## src/rtl/fetch_unit_pkg.sv

```systemverilog
// Shared definitions for the 6502 fetch stage: widths, addressing-mode codes,
// FSM state encodings and the mode-to-length helper.
package fetch_unit_pkg;

    localparam int unsigned REG_WIDTH  = 8;
    localparam int unsigned ADDR_WIDTH = 16;

    typedef enum logic [3:0] {
        AM_IMP = 4'd0,
        AM_IMM = 4'd1,
        AM_ZPG = 4'd2,
        AM_ZPX = 4'd3,
        AM_ZPY = 4'd4,
        AM_ABS = 4'd5,
        AM_ABX = 4'd6,
        AM_ABY = 4'd7,
        AM_INX = 4'd8,
        AM_INY = 4'd9,
        AM_REL = 4'd10
    } addr_mode_e;

    typedef enum logic [2:0] {
        S_OP  = 3'd0,
        S_B1  = 3'd1,
        S_B2  = 3'd2,
        S_B3  = 3'd3,
        S_P1  = 3'd4,
        S_P2  = 3'd5,
        S_RDY = 3'd6
    } fetch_state_e;

    function automatic logic [1:0] mode_len(addr_mode_e mode);
        case (mode)
            AM_IMP:                 return 2'd1;
            AM_ABS, AM_ABX, AM_ABY: return 2'd3;
            default:                return 2'd2;
        endcase
    endfunction

endpackage

```

## src/rtl/fetch_unit_if.sv

```systemverilog
// Memory read port and decoder handshake of the fetch stage.
interface fetch_unit_if;
    import fetch_unit_pkg::*;

    logic [ADDR_WIDTH-1:0] mem_addr;
    logic                  mem_rd;
    logic [REG_WIDTH-1:0]  mem_rdata;
    logic [REG_WIDTH-1:0]  instruction;
    logic [ADDR_WIDTH-1:0] addr;
    logic [REG_WIDTH-1:0]  operand;
    logic                  instruction_ready;
    logic                  instruction_done;
    logic [ADDR_WIDTH-1:0] pc_out;
    logic                  pc_we;

    modport master (
        output mem_addr, mem_rd, instruction, addr, operand, instruction_ready, pc_out, pc_we,
        input  mem_rdata, instruction_done
    );

    modport slave (
        input  mem_addr, mem_rd, instruction, addr, operand, instruction_ready, pc_out, pc_we,
        output mem_rdata, instruction_done
    );

endinterface

```

## src/rtl/fetch_mode_lut.sv

```systemverilog
// Combinational opcode decode into 6502 addressing mode and instruction length.
module fetch_mode_lut import fetch_unit_pkg::*; (
    input  logic [REG_WIDTH-1:0] i_opcode,
    output addr_mode_e           o_mode,
    output logic [1:0]           o_len
);

    logic [1:0] w_cc;
    logic [2:0] w_bbb;
    logic       w_use_y;

    assign w_cc    = i_opcode[1:0];
    assign w_bbb   = i_opcode[4:2];
    // LDX/STX families (aaa = 100/101) index with Y instead of X
    assign w_use_y = (w_cc == 2'b10) && (i_opcode[7:6] == 2'b10);

    always_comb begin
        o_mode = AM_IMP;
        if (w_cc == 2'b01) begin
            case (w_bbb)
                3'b000: o_mode = AM_INX;
                3'b001: o_mode = AM_ZPG;
                3'b010: o_mode = AM_IMM;
                3'b011: o_mode = AM_ABS;
                3'b100: o_mode = AM_INY;
                3'b101: o_mode = AM_ZPX;
                3'b110: o_mode = AM_ABY;
                3'b111: o_mode = AM_ABX;
                default: o_mode = AM_IMP;
            endcase
        end else if (w_cc != 2'b11) begin
            case (w_bbb)
                3'b000: o_mode = AM_IMM;
                3'b001: o_mode = AM_ZPG;
                3'b010: o_mode = AM_IMP;
                3'b011: o_mode = AM_ABS;
                3'b100: o_mode = AM_REL;
                3'b101: o_mode = w_use_y ? AM_ZPY : AM_ZPX;
                3'b110: o_mode = AM_IMP;
                3'b111: o_mode = w_use_y ? AM_ABY : AM_ABX;
                default: o_mode = AM_IMP;
            endcase
        end
    end

    assign o_len = mode_len(o_mode);

endmodule

```

## src/rtl/fetch_unit.sv

```systemverilog
// 6502 fetch stage: reads opcode/operands at PC, resolves the effective address,
// hands the instruction to the decoder and writes back the next PC.
module fetch_unit import fetch_unit_pkg::*; (
    input  logic                  clk,
    input  logic                  reset_n,
    input  logic [ADDR_WIDTH-1:0] i_pc,
    input  logic [REG_WIDTH-1:0]  i_x,
    input  logic [REG_WIDTH-1:0]  i_y,
    fetch_unit_if.master          fetch_bus
);

    fetch_state_e          r_state, w_state_next;
    logic [ADDR_WIDTH-1:0] r_pc, w_pc_next;
    logic [REG_WIDTH-1:0]  r_instr, w_instr_next;
    logic [ADDR_WIDTH-1:0] r_addr, w_addr_next;
    logic [REG_WIDTH-1:0]  r_operand, w_operand_next;
    logic [REG_WIDTH-1:0]  r_ptr, w_ptr_next;
    logic [REG_WIDTH-1:0]  r_ptr_lo, w_ptr_lo_next;

    logic [ADDR_WIDTH-1:0] w_mem_addr, w_pc_out;
    logic                  w_mem_rd, w_ready, w_pc_we;
    logic [REG_WIDTH-1:0]  w_op, w_rdata, w_zp_x, w_zp_y, w_ptr_inc;
    logic [ADDR_WIDTH-1:0] w_pc_inc1, w_pc_inc2;
    addr_mode_e            w_mode;
    logic [1:0]            w_len;

    // The opcode is decoded straight off the bus in the cycle it is captured
    assign w_op      = (r_state == S_B1) ? fetch_bus.mem_rdata : r_instr;
    assign w_rdata   = fetch_bus.mem_rdata;
    assign w_zp_x    = w_rdata + i_x;
    assign w_zp_y    = w_rdata + i_y;
    assign w_ptr_inc = r_ptr + 8'd1;
    assign w_pc_inc1 = r_pc + 16'd1;
    assign w_pc_inc2 = r_pc + 16'd2;

    fetch_mode_lut u_mode_lut (
        .i_opcode (w_op),
        .o_mode   (w_mode),
        .o_len    (w_len)
    );

    always_ff @(posedge clk) begin
        if (!reset_n) begin
            r_state   <= S_OP;
            r_pc      <= '0;
            r_instr   <= '0;
            r_addr    <= '0;
            r_operand <= '0;
            r_ptr     <= '0;
            r_ptr_lo  <= '0;
        end else begin
            r_state   <= w_state_next;
            r_pc      <= w_pc_next;
            r_instr   <= w_instr_next;
            r_addr    <= w_addr_next;
            r_operand <= w_operand_next;
            r_ptr     <= w_ptr_next;
            r_ptr_lo  <= w_ptr_lo_next;
        end
    end

    always_comb begin
        w_state_next   = r_state;
        w_pc_next      = r_pc;
        w_instr_next   = r_instr;
        w_addr_next    = r_addr;
        w_operand_next = r_operand;
        w_ptr_next     = r_ptr;
        w_ptr_lo_next  = r_ptr_lo;
        w_mem_addr     = '0;
        w_mem_rd       = 1'b0;
        w_ready        = 1'b0;
        w_pc_we        = 1'b0;
        w_pc_out       = '0;
        case (r_state)
            S_OP: begin
                w_mem_addr   = i_pc;
                w_mem_rd     = 1'b1;
                w_pc_next    = i_pc;
                w_state_next = S_B1;
            end
            S_B1: begin
                w_instr_next = w_rdata;
                if (w_len == 2'd1) begin
                    w_addr_next    = w_pc_inc1;
                    w_operand_next = '0;
                    w_state_next   = S_RDY;
                end else begin
                    w_mem_addr   = w_pc_inc1;
                    w_mem_rd     = 1'b1;
                    w_state_next = S_B2;
                end
            end
            S_B2: begin
                w_operand_next = w_rdata;
                w_state_next   = S_RDY;
                case (w_mode)
                    AM_ABS, AM_ABX, AM_ABY: begin
                        w_mem_addr   = w_pc_inc2;
                        w_mem_rd     = 1'b1;
                        w_state_next = S_B3;
                    end
                    AM_INX, AM_INY: begin
                        w_ptr_next   = (w_mode == AM_INX) ? w_zp_x : w_rdata;
                        w_mem_addr   = {8'h00, w_ptr_next};
                        w_mem_rd     = 1'b1;
                        w_state_next = S_P1;
                    end
                    AM_ZPG:  w_addr_next = {8'h00, w_rdata};
                    AM_ZPX:  w_addr_next = {8'h00, w_zp_x};
                    AM_ZPY:  w_addr_next = {8'h00, w_zp_y};
                    default: w_addr_next = w_pc_inc1;
                endcase
            end
            S_B3: begin
                w_addr_next = {w_rdata, r_operand}
                            + ((w_mode == AM_ABX) ? {8'h00, i_x} :
                               (w_mode == AM_ABY) ? {8'h00, i_y} : 16'h0000);
                w_state_next = S_RDY;
            end
            S_P1: begin
                w_ptr_lo_next = w_rdata;
                w_mem_addr    = {8'h00, w_ptr_inc};
                w_mem_rd      = 1'b1;
                w_state_next  = S_P2;
            end
            S_P2: begin
                w_addr_next  = {w_rdata, r_ptr_lo}
                             + ((w_mode == AM_INY) ? {8'h00, i_y} : 16'h0000);
                w_state_next = S_RDY;
            end
            S_RDY: begin
                w_ready  = 1'b1;
                w_pc_out = r_pc + {14'd0, w_len};
                if (fetch_bus.instruction_done) begin
                    w_pc_we      = 1'b1;
                    w_state_next = S_OP;
                end
            end
            default: w_state_next = S_OP;
        endcase
    end

    // Bus strobes stay quiet while reset is held, even though the state is already S_OP
    assign fetch_bus.mem_addr          = reset_n ? w_mem_addr : '0;
    assign fetch_bus.mem_rd            = w_mem_rd & reset_n;
    assign fetch_bus.pc_we             = w_pc_we & reset_n;
    assign fetch_bus.pc_out            = w_pc_out;
    assign fetch_bus.instruction_ready = w_ready;
    assign fetch_bus.instruction       = r_instr;
    assign fetch_bus.addr              = r_addr;
    assign fetch_bus.operand           = r_operand;

endmodule

```

## src/flat_wrapper.sv

```systemverilog
// flat-port wrapper written by rule: the top's interface ports become plain ports
module fetch_unit_flat import fetch_unit_pkg::*;
  (clk, reset_n, i_pc, i_x, i_y, fetch_bus_mem_addr, fetch_bus_mem_rd, fetch_bus_instruction, fetch_bus_addr, fetch_bus_operand, fetch_bus_instruction_ready, fetch_bus_pc_out, fetch_bus_pc_we, fetch_bus_mem_rdata, fetch_bus_instruction_done);
  fetch_unit_if fetch_bus_i ();
  input  logic clk;
  input  logic reset_n;
  input  logic [ADDR_WIDTH-1:0] i_pc;
  input  logic [REG_WIDTH-1:0] i_x;
  input  logic [REG_WIDTH-1:0] i_y;
  output wire logic [$bits(fetch_bus_i.mem_addr)-1:0] fetch_bus_mem_addr;
  output wire logic [$bits(fetch_bus_i.mem_rd)-1:0] fetch_bus_mem_rd;
  output wire logic [$bits(fetch_bus_i.instruction)-1:0] fetch_bus_instruction;
  output wire logic [$bits(fetch_bus_i.addr)-1:0] fetch_bus_addr;
  output wire logic [$bits(fetch_bus_i.operand)-1:0] fetch_bus_operand;
  output wire logic [$bits(fetch_bus_i.instruction_ready)-1:0] fetch_bus_instruction_ready;
  output wire logic [$bits(fetch_bus_i.pc_out)-1:0] fetch_bus_pc_out;
  output wire logic [$bits(fetch_bus_i.pc_we)-1:0] fetch_bus_pc_we;
  input wire logic [$bits(fetch_bus_i.mem_rdata)-1:0] fetch_bus_mem_rdata;
  input wire logic [$bits(fetch_bus_i.instruction_done)-1:0] fetch_bus_instruction_done;
  assign fetch_bus_mem_addr = fetch_bus_i.mem_addr;
  assign fetch_bus_mem_rd = fetch_bus_i.mem_rd;
  assign fetch_bus_instruction = fetch_bus_i.instruction;
  assign fetch_bus_addr = fetch_bus_i.addr;
  assign fetch_bus_operand = fetch_bus_i.operand;
  assign fetch_bus_instruction_ready = fetch_bus_i.instruction_ready;
  assign fetch_bus_pc_out = fetch_bus_i.pc_out;
  assign fetch_bus_pc_we = fetch_bus_i.pc_we;
  assign fetch_bus_i.mem_rdata = fetch_bus_mem_rdata;
  assign fetch_bus_i.instruction_done = fetch_bus_instruction_done;
  fetch_unit u_core (.clk(clk), .reset_n(reset_n), .i_pc(i_pc), .i_x(i_x), .i_y(i_y), .fetch_bus(fetch_bus_i));
endmodule
```

## config.mk

```make
export PLATFORM = ihp-sg13g2
export DESIGN_NAME = fetch_unit_flat
export DESIGN_NICKNAME = d
export VERILOG_FILES = /design/src/rtl/fetch_unit_pkg.sv /design/src/rtl/fetch_unit_if.sv /design/src/rtl/fetch_mode_lut.sv /design/src/rtl/fetch_unit.sv /design/src/flat_wrapper.sv
export SDC_FILE = /design/constraint.sdc
export NUM_CORES = 1
export LEC_CHECK = 0
export BUFFER_PORTS_ARGS = -buffer_cell sg13g2_buf_4
export CORE_AREA = 18 18 188 191
export DETAILED_ROUTE_END_ITERATION = 12
export DIE_AREA = 0 0 206 209
export GPL_ROUTABILITY_DRIVEN = 0
export PLACE_DENSITY_LB_ADDON = 0.1
export SKIP_CTS_REPAIR_TIMING = 1
export SYNTH_ARGS = -nofsm -noshare
export SYNTH_HDL_FRONTEND = slang
export SYNTH_SLANG_ARGS = --single-unit
```

## constraint.sdc

```tcl
create_clock -name clk -period 2.3 [get_ports clk]
set_clock_uncertainty 0.15 [all_clocks]
set_input_delay 0 -clock clk [delete_from_list [all_inputs] [get_ports clk]]
set_output_delay 0 -clock clk [all_outputs]
set_load 0.1 [all_outputs]
```

==> impl_metrics.ini, run 1 <==
[status]
status = complete, but fails checks
violations = max-fanout violations, negative setup slack

[sta]
setup_viol = 47
finalSetupTns_ps = -13180
max_freq_ghz = 0.362
worst_pin_slew_ps = 682
period_share_pct = 120
rsz0062_at_grt = true
slew_viol_final = 0
hold_violations = 0
period_needed_ps = 2760
setup_ws_ps = -459
drv_fanout = 1
slew_headroom_pct = 72.8

[clock_network]
cts_buffer_depth = 2
cts_buffers = 17
htree_levels = 4
insertion_delay_ps = 300
cts_root_buf = buf_8
cts.clk_slew.worst_paths_ps = 30
cts_tree = done
cts_sinks = 67

[critical_path]
rr_endpoint = u_core.fetch_bus.addr[9]
arrival_ps = 2770
worst_setup_path_start_kind = flip-flop
crit_family = compound AO/OA/AOI/OAI gates
r2r-start = u_core.r_state[1]
required_ps = 2310
critPathBufInv = 5
cp-end-kind = flip-flop
cp_slowest_cell = dfrbpq_2
worstPathCellList = nand2b_2, buf_1, nor3_1, a22oi_1, buf_2, and3_2, buf_1, buf_1, o21ai_1, a221oi_1, o21ai_1, a21oi_1, nor4_2, buf_2, a21oi_2, o21ai_1, and3_1, nor3_1, a221oi_1
critical-path-max-stage-delay_ps = 180
path_max_fanout = 5
r2r_cells = 19
worst-setup-path-type = flip-flop to flip-flop
rrSetupSlack_ps = -460

[hold_path]
hold_depth = 6
min-delay-start = i_x[0]
worstHoldEndpoint = u_core.r_ptr[0]
hp-class = input port to flip-flop

[layout]
nNetsFinal = 1541
layout-drive-gt1-share_pct = 19.9
areaGrowthSynthToFinish_pct = 45.4
antennaDiodeCount = 0

[pwr]
switchingPower_w = 0.00327
p_leak_nw = 767
p_comb_share_pct = 54.0
ir_worst_vdd_mv = 13.6
power_frac_seq_pct = 26.6
power.total_w = 0.00801
power_density_mw_per_mm2 = 431
p_sw_share_pct = 40.8
p_clk_share_pct = 19.4
p_int_w = 0.00474

[grt]
overflow = 0
grt_usage_pct = 11.4
grt_pass1_wl_mm = 56.7
grt_pass1_vias = 8541
grt_max_degree = 17
grt_antenna_before_repair = 0

[floorplan]
fp.dieW_um = 206
start_util_pct = 44.4
die_area_sq_mm = 0.0431
die_h_um = 209
core_area_sq_mm = 0.0288
tap_cells = 0
num_rows = 45
ioPinCount = 110

[route]
first_iter_violations = 613
viasPerCell = 5.92
vias = 8938
wl_mm = 38.2
drt.antenna.violating_nets = 0
drc_errors = 0
drt_first_pass_iters = 5
drt-wirelength-per-cell_um = 25.3

[synth]
synth_area_leaders = dfrbpq_1 26%, a21oi_1 9.5%, xnor2_1 8.8%
syn_area_per_cell_sq_um = 12.1
syn_area_sq_mm = 0.0128
yosys_warnings = 1
synthCells = 1061
ys_seq_area_share_pct = 25.6
ys.flop_type = dfrbpq_1
synth_seq_cells = 67
yosys.area.top_type = dfrbpq_1
synthMostInstantiatedCell = a21oi_1
synth_common_cells = 134 x a21oi_1, 132 x nand2_1, 96 x nor2_1
netlist.area_leader.share_pct = 25.6
ys_types = 38

[place]
dp_hpwl_mm = 30.3
port_buffers = 109

[job]
maxCapViolCount = 0
[final cells by class]
cell class,count,area (sq um)
clock buffer,19,764
timing repair buffer,463,5070
inverter,37,203
fill,1589,10200
multi-input combinational,845,8720
sequential,67,3300
tie,67,486
clock inverter,13,70.8
[cells by family after synthesis]
| logic type | count (synthesis) | share of synthesized area (%) |
|---|---|---|
| AND/OR/NAND/NOR | 449 | 30.0 |
| other | 1 | 0.0567 |
| multiplexers | 8 | 1.13 |
| flip-flops | 67 | 25.6 |
| XOR/XNOR | 99 | 11.2 |
| AO/OA/AOI/OAI | 289 | 22.8 |
| buffers and inverters | 148 | 9.14 |
[state kept, by name (all words and copies together) (netlist names)]
signal and flops:
u_core.fetch_bus.addr 16, u_core.fetch_bus.instruction 8, u_core.fetch_bus.operand 8, u_core.r_pc 16, u_core.r_ptr 8, u_core.r_ptr_lo 8
u_core.r_state 3
[metrics by stage]
stage          util [%]  std cells  worst slack [ps]  hold slack, ps  instance area, sq um
3_3_place_gp       56.6       1401              -310            14.8                 16300
3_5_place_dp       56.6       1401              -400            16.8                 16300
6_report           64.6       1511              -459            4.09                 18600
4_1_cts            59.5       1433              -584            -301                 17200
2_1_floorplan         -       1127              -340           -44.2                 13600
5_1_grt            64.6       1511              -596            19.2                 18600
[power by group through the flow]
stage / registers (W) / clock network, W / logic [W]
2_1_floorplan: 0.00250 / 0 / 0.00226
3_3_place_gp: 0.00214 / 0 / 0.00382
3_5_place_dp: 0.00214 / 0 / 0.00383
4_1_cts: 0.00213 / 0.00158 / 0.00385
5_1_grt: 0.00216 / 0.00163 / 0.00466
6_report: 0.00213 / 0.00156 / 0.00432
[cell usage in the layout (no fill, tap or decap), drive strengths merged, types with 35 or more instances in the layout]
cell    Yosys  final
and2       35     35
dfrbpq     67     67
nand2b     35     35
xnor2      78     78
a21oi     135    135
nand2     133    133
buf       111    456
tiehi       1     67
inv        37     50
nor2       97     97
o21ai      75     75
nor3       37     37
[metal layers]
| layer | part of all wire [%] | GRT usage (%) | routed length (um) |
|---|---|---|---|
| Metal5 | 0.073 | 0 | 28 |
| Metal4 | 5.2 | 0.101 | 1990 |
| Metal3 | 45 | 19.4 | 17400 |
| Metal2 | 49 | 26.8 | 18800 |
[worst reg2reg max path, stage delays in order (launching register included)]
cell and delay, ps:
dfrbpq_2 180, nand2b_2 140, buf_1 110, nor3_1 130
a22oi_1 130, buf_2 110, and3_2 110, buf_1 80
buf_1 90, o21ai_1 120, a221oi_1 130, o21ai_1 180
a21oi_1 120, nor4_2 130, buf_2 140, a21oi_2 70
o21ai_1 140, and3_1 170, nor3_1 50, a221oi_1 140
[worst max-delay path by stage]
stage | start | endpoint | slack, ps | cells past startpoint
floorplan | u_core.fetch_bus.instruction[1] | u_core.fetch_bus.addr[9] | -340 | 16
global placement | u_core.r_state[1] | u_core.fetch_bus.addr[15] | -310 | 16
detailed placement | u_core.r_state[1] | u_core.fetch_bus.addr[15] | -400 | 17
CTS | u_core.r_state[1] | fetch_bus_pc_out[15] | -580 | 16
global route | u_core.r_state[0] | fetch_bus_pc_out[15] | -600 | 17
finish | u_core.r_state[1] | u_core.fetch_bus.addr[9] | -460 | 19
Power figures use the tool's default switching activity.
==> run 2, diff against run 1 <==
Settings changed: CELL_PAD_IN_SITES_DETAIL_PLACEMENT set to 0, CELL_PAD_IN_SITES_GLOBAL_PLACEMENT set to 1, CORE_AREA 18 18 188 191 to 18 18 196 199, DIE_AREA 0 0 206 209 to 0 0 214 217.
==> run 2 against run 1 <==
Net effect:
- cell count up 1.9%
- fmax down 5.0%
- first-iteration DRC count up 8.2%
- sequential power about the same
- the run ends with negative hold slack, max-fanout violations, negative setup slack unresolved
- non-clock buffer count up 29
==> impl_metrics.ini, run 2 (synthesis results as in run 1) <==
[status]
status = complete, but fails checks
violations = negative hold slack, max-fanout violations, negative setup slack

[place]
dp_hpwl_mm = 31.3
post-place-ws_ps = -354
port_buffers = 109
dp_cells = 1409

[sta]
setup_viol = 50
rsz0062_at_grt = true
hold_violations = 1
finalSetupTns_ps = -15940
slew_viol_final = 0
setup_ws_ps = -604
whs_ps = -8.25
worst_pin_slew_ps = 356
slew_headroom_pct = 85.8
drv_fanout = 1
period_share_pct = 126
period_needed_ps = 2900
max_freq_ghz = 0.344

[clock_network]
cts_buffer_depth = 2
cts_buffers = 17
cts_root_buf = buf_8
htree_levels = 4
insertion_delay_ps = 310
cts_tree = done
cts.clk_slew.worst_paths_ps = 30
cts_sinks = 67

[floorplan]
die_h_um = 217
ioPinCount = 110
num_rows = 47
tap_cells = 0
die_area_sq_mm = 0.0464
start_util_pct = 40.6
core_area_sq_mm = 0.0316
fp.dieW_um = 214

[route]
viasPerCell = 5.89
drc_errors = 0
wl_mm = 40.4
drt.antenna.violating_nets = 0
drt-wirelength-per-cell_um = 26.3
first_iter_violations = 663
vias = 9069
drt_first_pass_iters = 5

[grt]
grt_antenna_before_repair = 0
grt_max_degree = 17
grt_pass1_wl_mm = 58.0
overflow = 0
grt_usage_pct = 10.9
grt_pass1_vias = 8592

[critical_path]
worst_setup_path_start_kind = flip-flop
cp_common_cell = buf_1
arrival_ps = 2930
critical-path-max-stage-delay_ps = 180
cp_slowest_cell = dfrbpq_1
worst-setup-path-type = flip-flop to flip-flop
cp-end-kind = flip-flop
path_max_fanout = 7
required_ps = 2330

[pwr]
p_leak_nw = 907
power_density_mw_per_mm2 = 430
ir_worst_vdd_mv = 20.1

[layout]
antennaDiodeCount = 0
areaGrowthSynthToFinish_pct = 48.8
stdcell_count = 1540
layout-drive-gt1-share_pct = 21.1
nNetsFinal = 1570
layout_common_cells = 285 x buf_1, 124 x nand2_1, 95 x a21oi_1, 81 x buf_4, 78 x xnor2_1
mostFrequentLayoutCell = buf_1
fillers = 1804

[job]
maxCapViolCount = 0

[hold_path]
hp-class = input port to flip-flop
[run 2: worst paths after layout]
| check | start | endpoint | slack [ps] | depth (start not counted) |
|---|---|---|---|---|
| min | i_x[0] | u_core.r_ptr[0] | -8 | 6 |
| min reg2reg | u_core.fetch_bus.instruction[5] | u_core.fetch_bus.instruction[5] | 160 | 2 |
| max reg2reg | u_core.r_state[1] | u_core.fetch_bus.instruction[2] | -600 | 32 |
| max | u_core.r_state[1] | u_core.fetch_bus.instruction[2] | -600 | 32 |
[run 2: per-layer routing]
layer	part of all wire [%]	track usage (%)	routed length (um)
Metal5	0.030	0	12
Metal3	46	18.9	18500
Metal2	49	25.3	19700
Metal4	5.5	0.0466	2240
[run 2: through the flow]
step / instance area [sq um] / utilization [%] / power, W
after floorplan: 13600 / - / 0.00476
after global placement: 16300 / 51.7 / 0.00599
after detailed placement: 16300 / 51.7 / 0.00600
after CTS: 17100 / 54.3 / 0.00758
after global routing: 19000 / 60.4 / 0.00864
final: 19000 / 60.4 / 0.00820
[run 2: power by group]
part	internal, W	switching (W)
registers	0.00196	0.000184
logic	0.00183	0.00267
clock network	0.00107	0.000487
total	0.00486	0.00334
[run 2: critical path: cells and delay by family (launching register included)]
| kind | cells | cell delay (ps) |
|---|---|---|
| AOI/OAI and AO/OA | 2 | 200 |
| buffers and inverters | 29 | 2100 |
| DFF | 1 | 180 |
| and+or+nand+nor | 1 | 150 |
[run 2: final cells by class]
| type | count | area [sq um] | share of cell area, % |
|---|---|---|---|
| Clock buffer | 19 | 764 | 4.01 |
| Clock inverter | 13 | 70.8 | 0.372 |
| Inverter | 37 | 203 | 1.07 |
| Multi-Input combinational cell | 845 | 8830 | 46.4 |
| Sequential cell | 67 | 3300 | 17.3 |
| Tie cell | 67 | 486 | 2.55 |
| Timing Repair Buffer | 492 | 5390 | 28.3 |
==> run 3, diff against run 2 <==
Settings changed: CAP_MARGIN set to 20, SKIP_LAST_GASP set to 1.
==> run 3 against run 2 <==
Net effect:
- the flow still finishes with violations (negative hold slack, max-fanout violations, negative setup slack)
- highest routed layer unchanged
- clock power about the same
- critical path depth did not move
- core utilization fell by 0.30 points
- die area unchanged
- global-route usage stayed put
- via count about the same
- worst hold slack gained 7.4 ps
- critical endpoint unchanged
- total power down 0.89%
==> impl_metrics.ini, run 3 (synthesis results as in run 1) <==
[grt]
top_usage_layer = Metal2
use_metal2_pct = 25.3
grt_pass1_vias = 8592
grt_pass1_wl_mm = 58.0
grtUsagemetal4_pct = 0.0466
overflow = 0
grtUsagemetal3_pct = 18.9
grt_usage_pct = 10.9
grt_max_degree = 17
grt_antenna_before_repair = 0

[floorplan]
core_area_sq_mm = 0.0316
num_rows = 47
start_util_pct = 40.6
ioPinCount = 110
fp.dieW_um = 214
die_h_um = 217
die_area_sq_mm = 0.0464
tap_cells = 0

[place]
port_buffers = 109
dp_hpwl_mm = 31.3
placed_cell_area_sq_mm = 0.0163

[hold_path]
hold_depth = 6
min-delay-start = i_x[0]
worstHoldEndpoint = u_core.r_ptr[0]
hp-class = input port to flip-flop

[critical_path]
cp-end-kind = flip-flop
r2r_cells = 32
worst_setup_path_start_kind = flip-flop
rr_endpoint = u_core.fetch_bus.instruction[2]
r2r-start = u_core.r_state[1]
rrSetupSlack_ps = -620
critical-path-max-stage-delay_ps = 180
arrival_ps = 2940
worst-setup-path-type = flip-flop to flip-flop
path_max_fanout = 7
cp_common_cell = buf_1
required_ps = 2320
cp_slowest_cell = dfrbpq_1

[route]
drt_first_pass_iters = 5
vias = 9067
drc_errors = 0
drt.antenna.violating_nets = 0
drt-wirelength-per-cell_um = 26.3
viasPerCell = 5.89
first_iter_violations = 627
wl_mm = 40.5

[clock_network]
cts_tree = done
cts_buffers = 17
htree_levels = 4
cts_buffer_depth = 2
cts_root_buf = buf_8
cts_sinks = 67
cts.clk_slew.worst_paths_ps = 30
insertion_delay_ps = 300

[sta]
period_needed_ps = 2920
period_share_pct = 127
slew_viol_final = 0
setup_viol = 50
hold_violations = 1
setup_ws_ps = -621
whs_ps = -0.857
max_freq_ghz = 0.342
drv_fanout = 1
rsz0062_at_grt = true
slew_headroom_pct = 85.5
worst_pin_slew_ps = 363

[layout]
areaGrowthSynthToFinish_pct = 48.0
antennaDiodeCount = 0
layout_common_cells = 292 x buf_1, 125 x nand2_1, 98 x a21oi_1, 80 x buf_4, 78 x xnor2_1
mostFrequentLayoutCell = buf_1
design_area_sq_mm = 0.0189
layout-drive-gt1-share_pct = 20.2
nNetsFinal = 1570

[pwr]
power_density_mw_per_mm2 = 429
ir_worst_vdd_mv = 20.3
p_leak_nw = 911
power.total_w = 0.00812

[status]
status = complete, but fails checks
violations = negative hold slack, max-fanout violations, negative setup slack

[job]
maxCapViolCount = 0
==> run 3: worst max path at each step <==
stage | endpoint | slack (ps) | from
floorplan | u_core.fetch_bus.addr[9] | -340 | u_core.fetch_bus.instruction[1]
global placement | u_core.fetch_bus.addr[15] | -270 | u_core.r_state[0]
detailed placement | u_core.fetch_bus.addr[15] | -350 | u_core.r_state[0]
CTS | fetch_bus_mem_addr[7] | -550 | u_core.r_state[0]
global route | u_core.fetch_bus.instruction[2] | -760 | u_core.r_state[1]
finish | u_core.fetch_bus.instruction[2] | -620 | u_core.r_state[1]
==> run 3: critical path, delay by kind of cell (launching register included) <==
kind            cells  cell delay (ps)
buf+inv            29             2080
flops               1              180
compound gates      2              230
simple gates        1              150
==> run 3: layout make-up <==
class	instances	area (sq um)
clock inverters	13	70.8
tie cells	67	486
flip-flops and latches	67	3300
multi-input cells	845	8810
clock buffers	19	764
fillers	1808	12600
inverters	37	203
repair buffers	492	5320
==> run 3: per-stage QoR <==
| stage | hold WS (ps) | setup WS [ps] | std cells | util [%] | setup TNS, ps |
|---|---|---|---|---|---|
| after floorplan | -44.2 | -340 | 1127 | - | -3210 |
| after global placement | 23.7 | -268 | 1409 | 51.7 | -5170 |
| after detailed placement | 24.1 | -354 | 1409 | 51.7 | -6310 |
| after CTS | -303 | -550 | 1441 | 54.3 | -16970 |
| after global routing | 13.1 | -757 | 1540 | 60.0 | -24310 |
| final | -0.857 | -621 | 1540 | 60.0 | -15880 |
==> run 3: power breakdown <==
| group | internal [W] | switching [W] | total [W] |
|---|---|---|---|
| combinational | 0.00177 | 0.00266 | 0.00443 |
| sequential | 0.00196 | 0.000184 | 0.00215 |
| clock | 0.00107 | 0.000483 | 0.00155 |
| total | 0.00480 | 0.00332 | 0.00812 |
==> run 3: per-layer routing <==
layer / wire length, um / up-vias
Metal5: 95 / -
Metal4: 2260 / 12
Metal3: 18400 / 357
Metal2: 19700 / 4158
Metal1: - / 4540
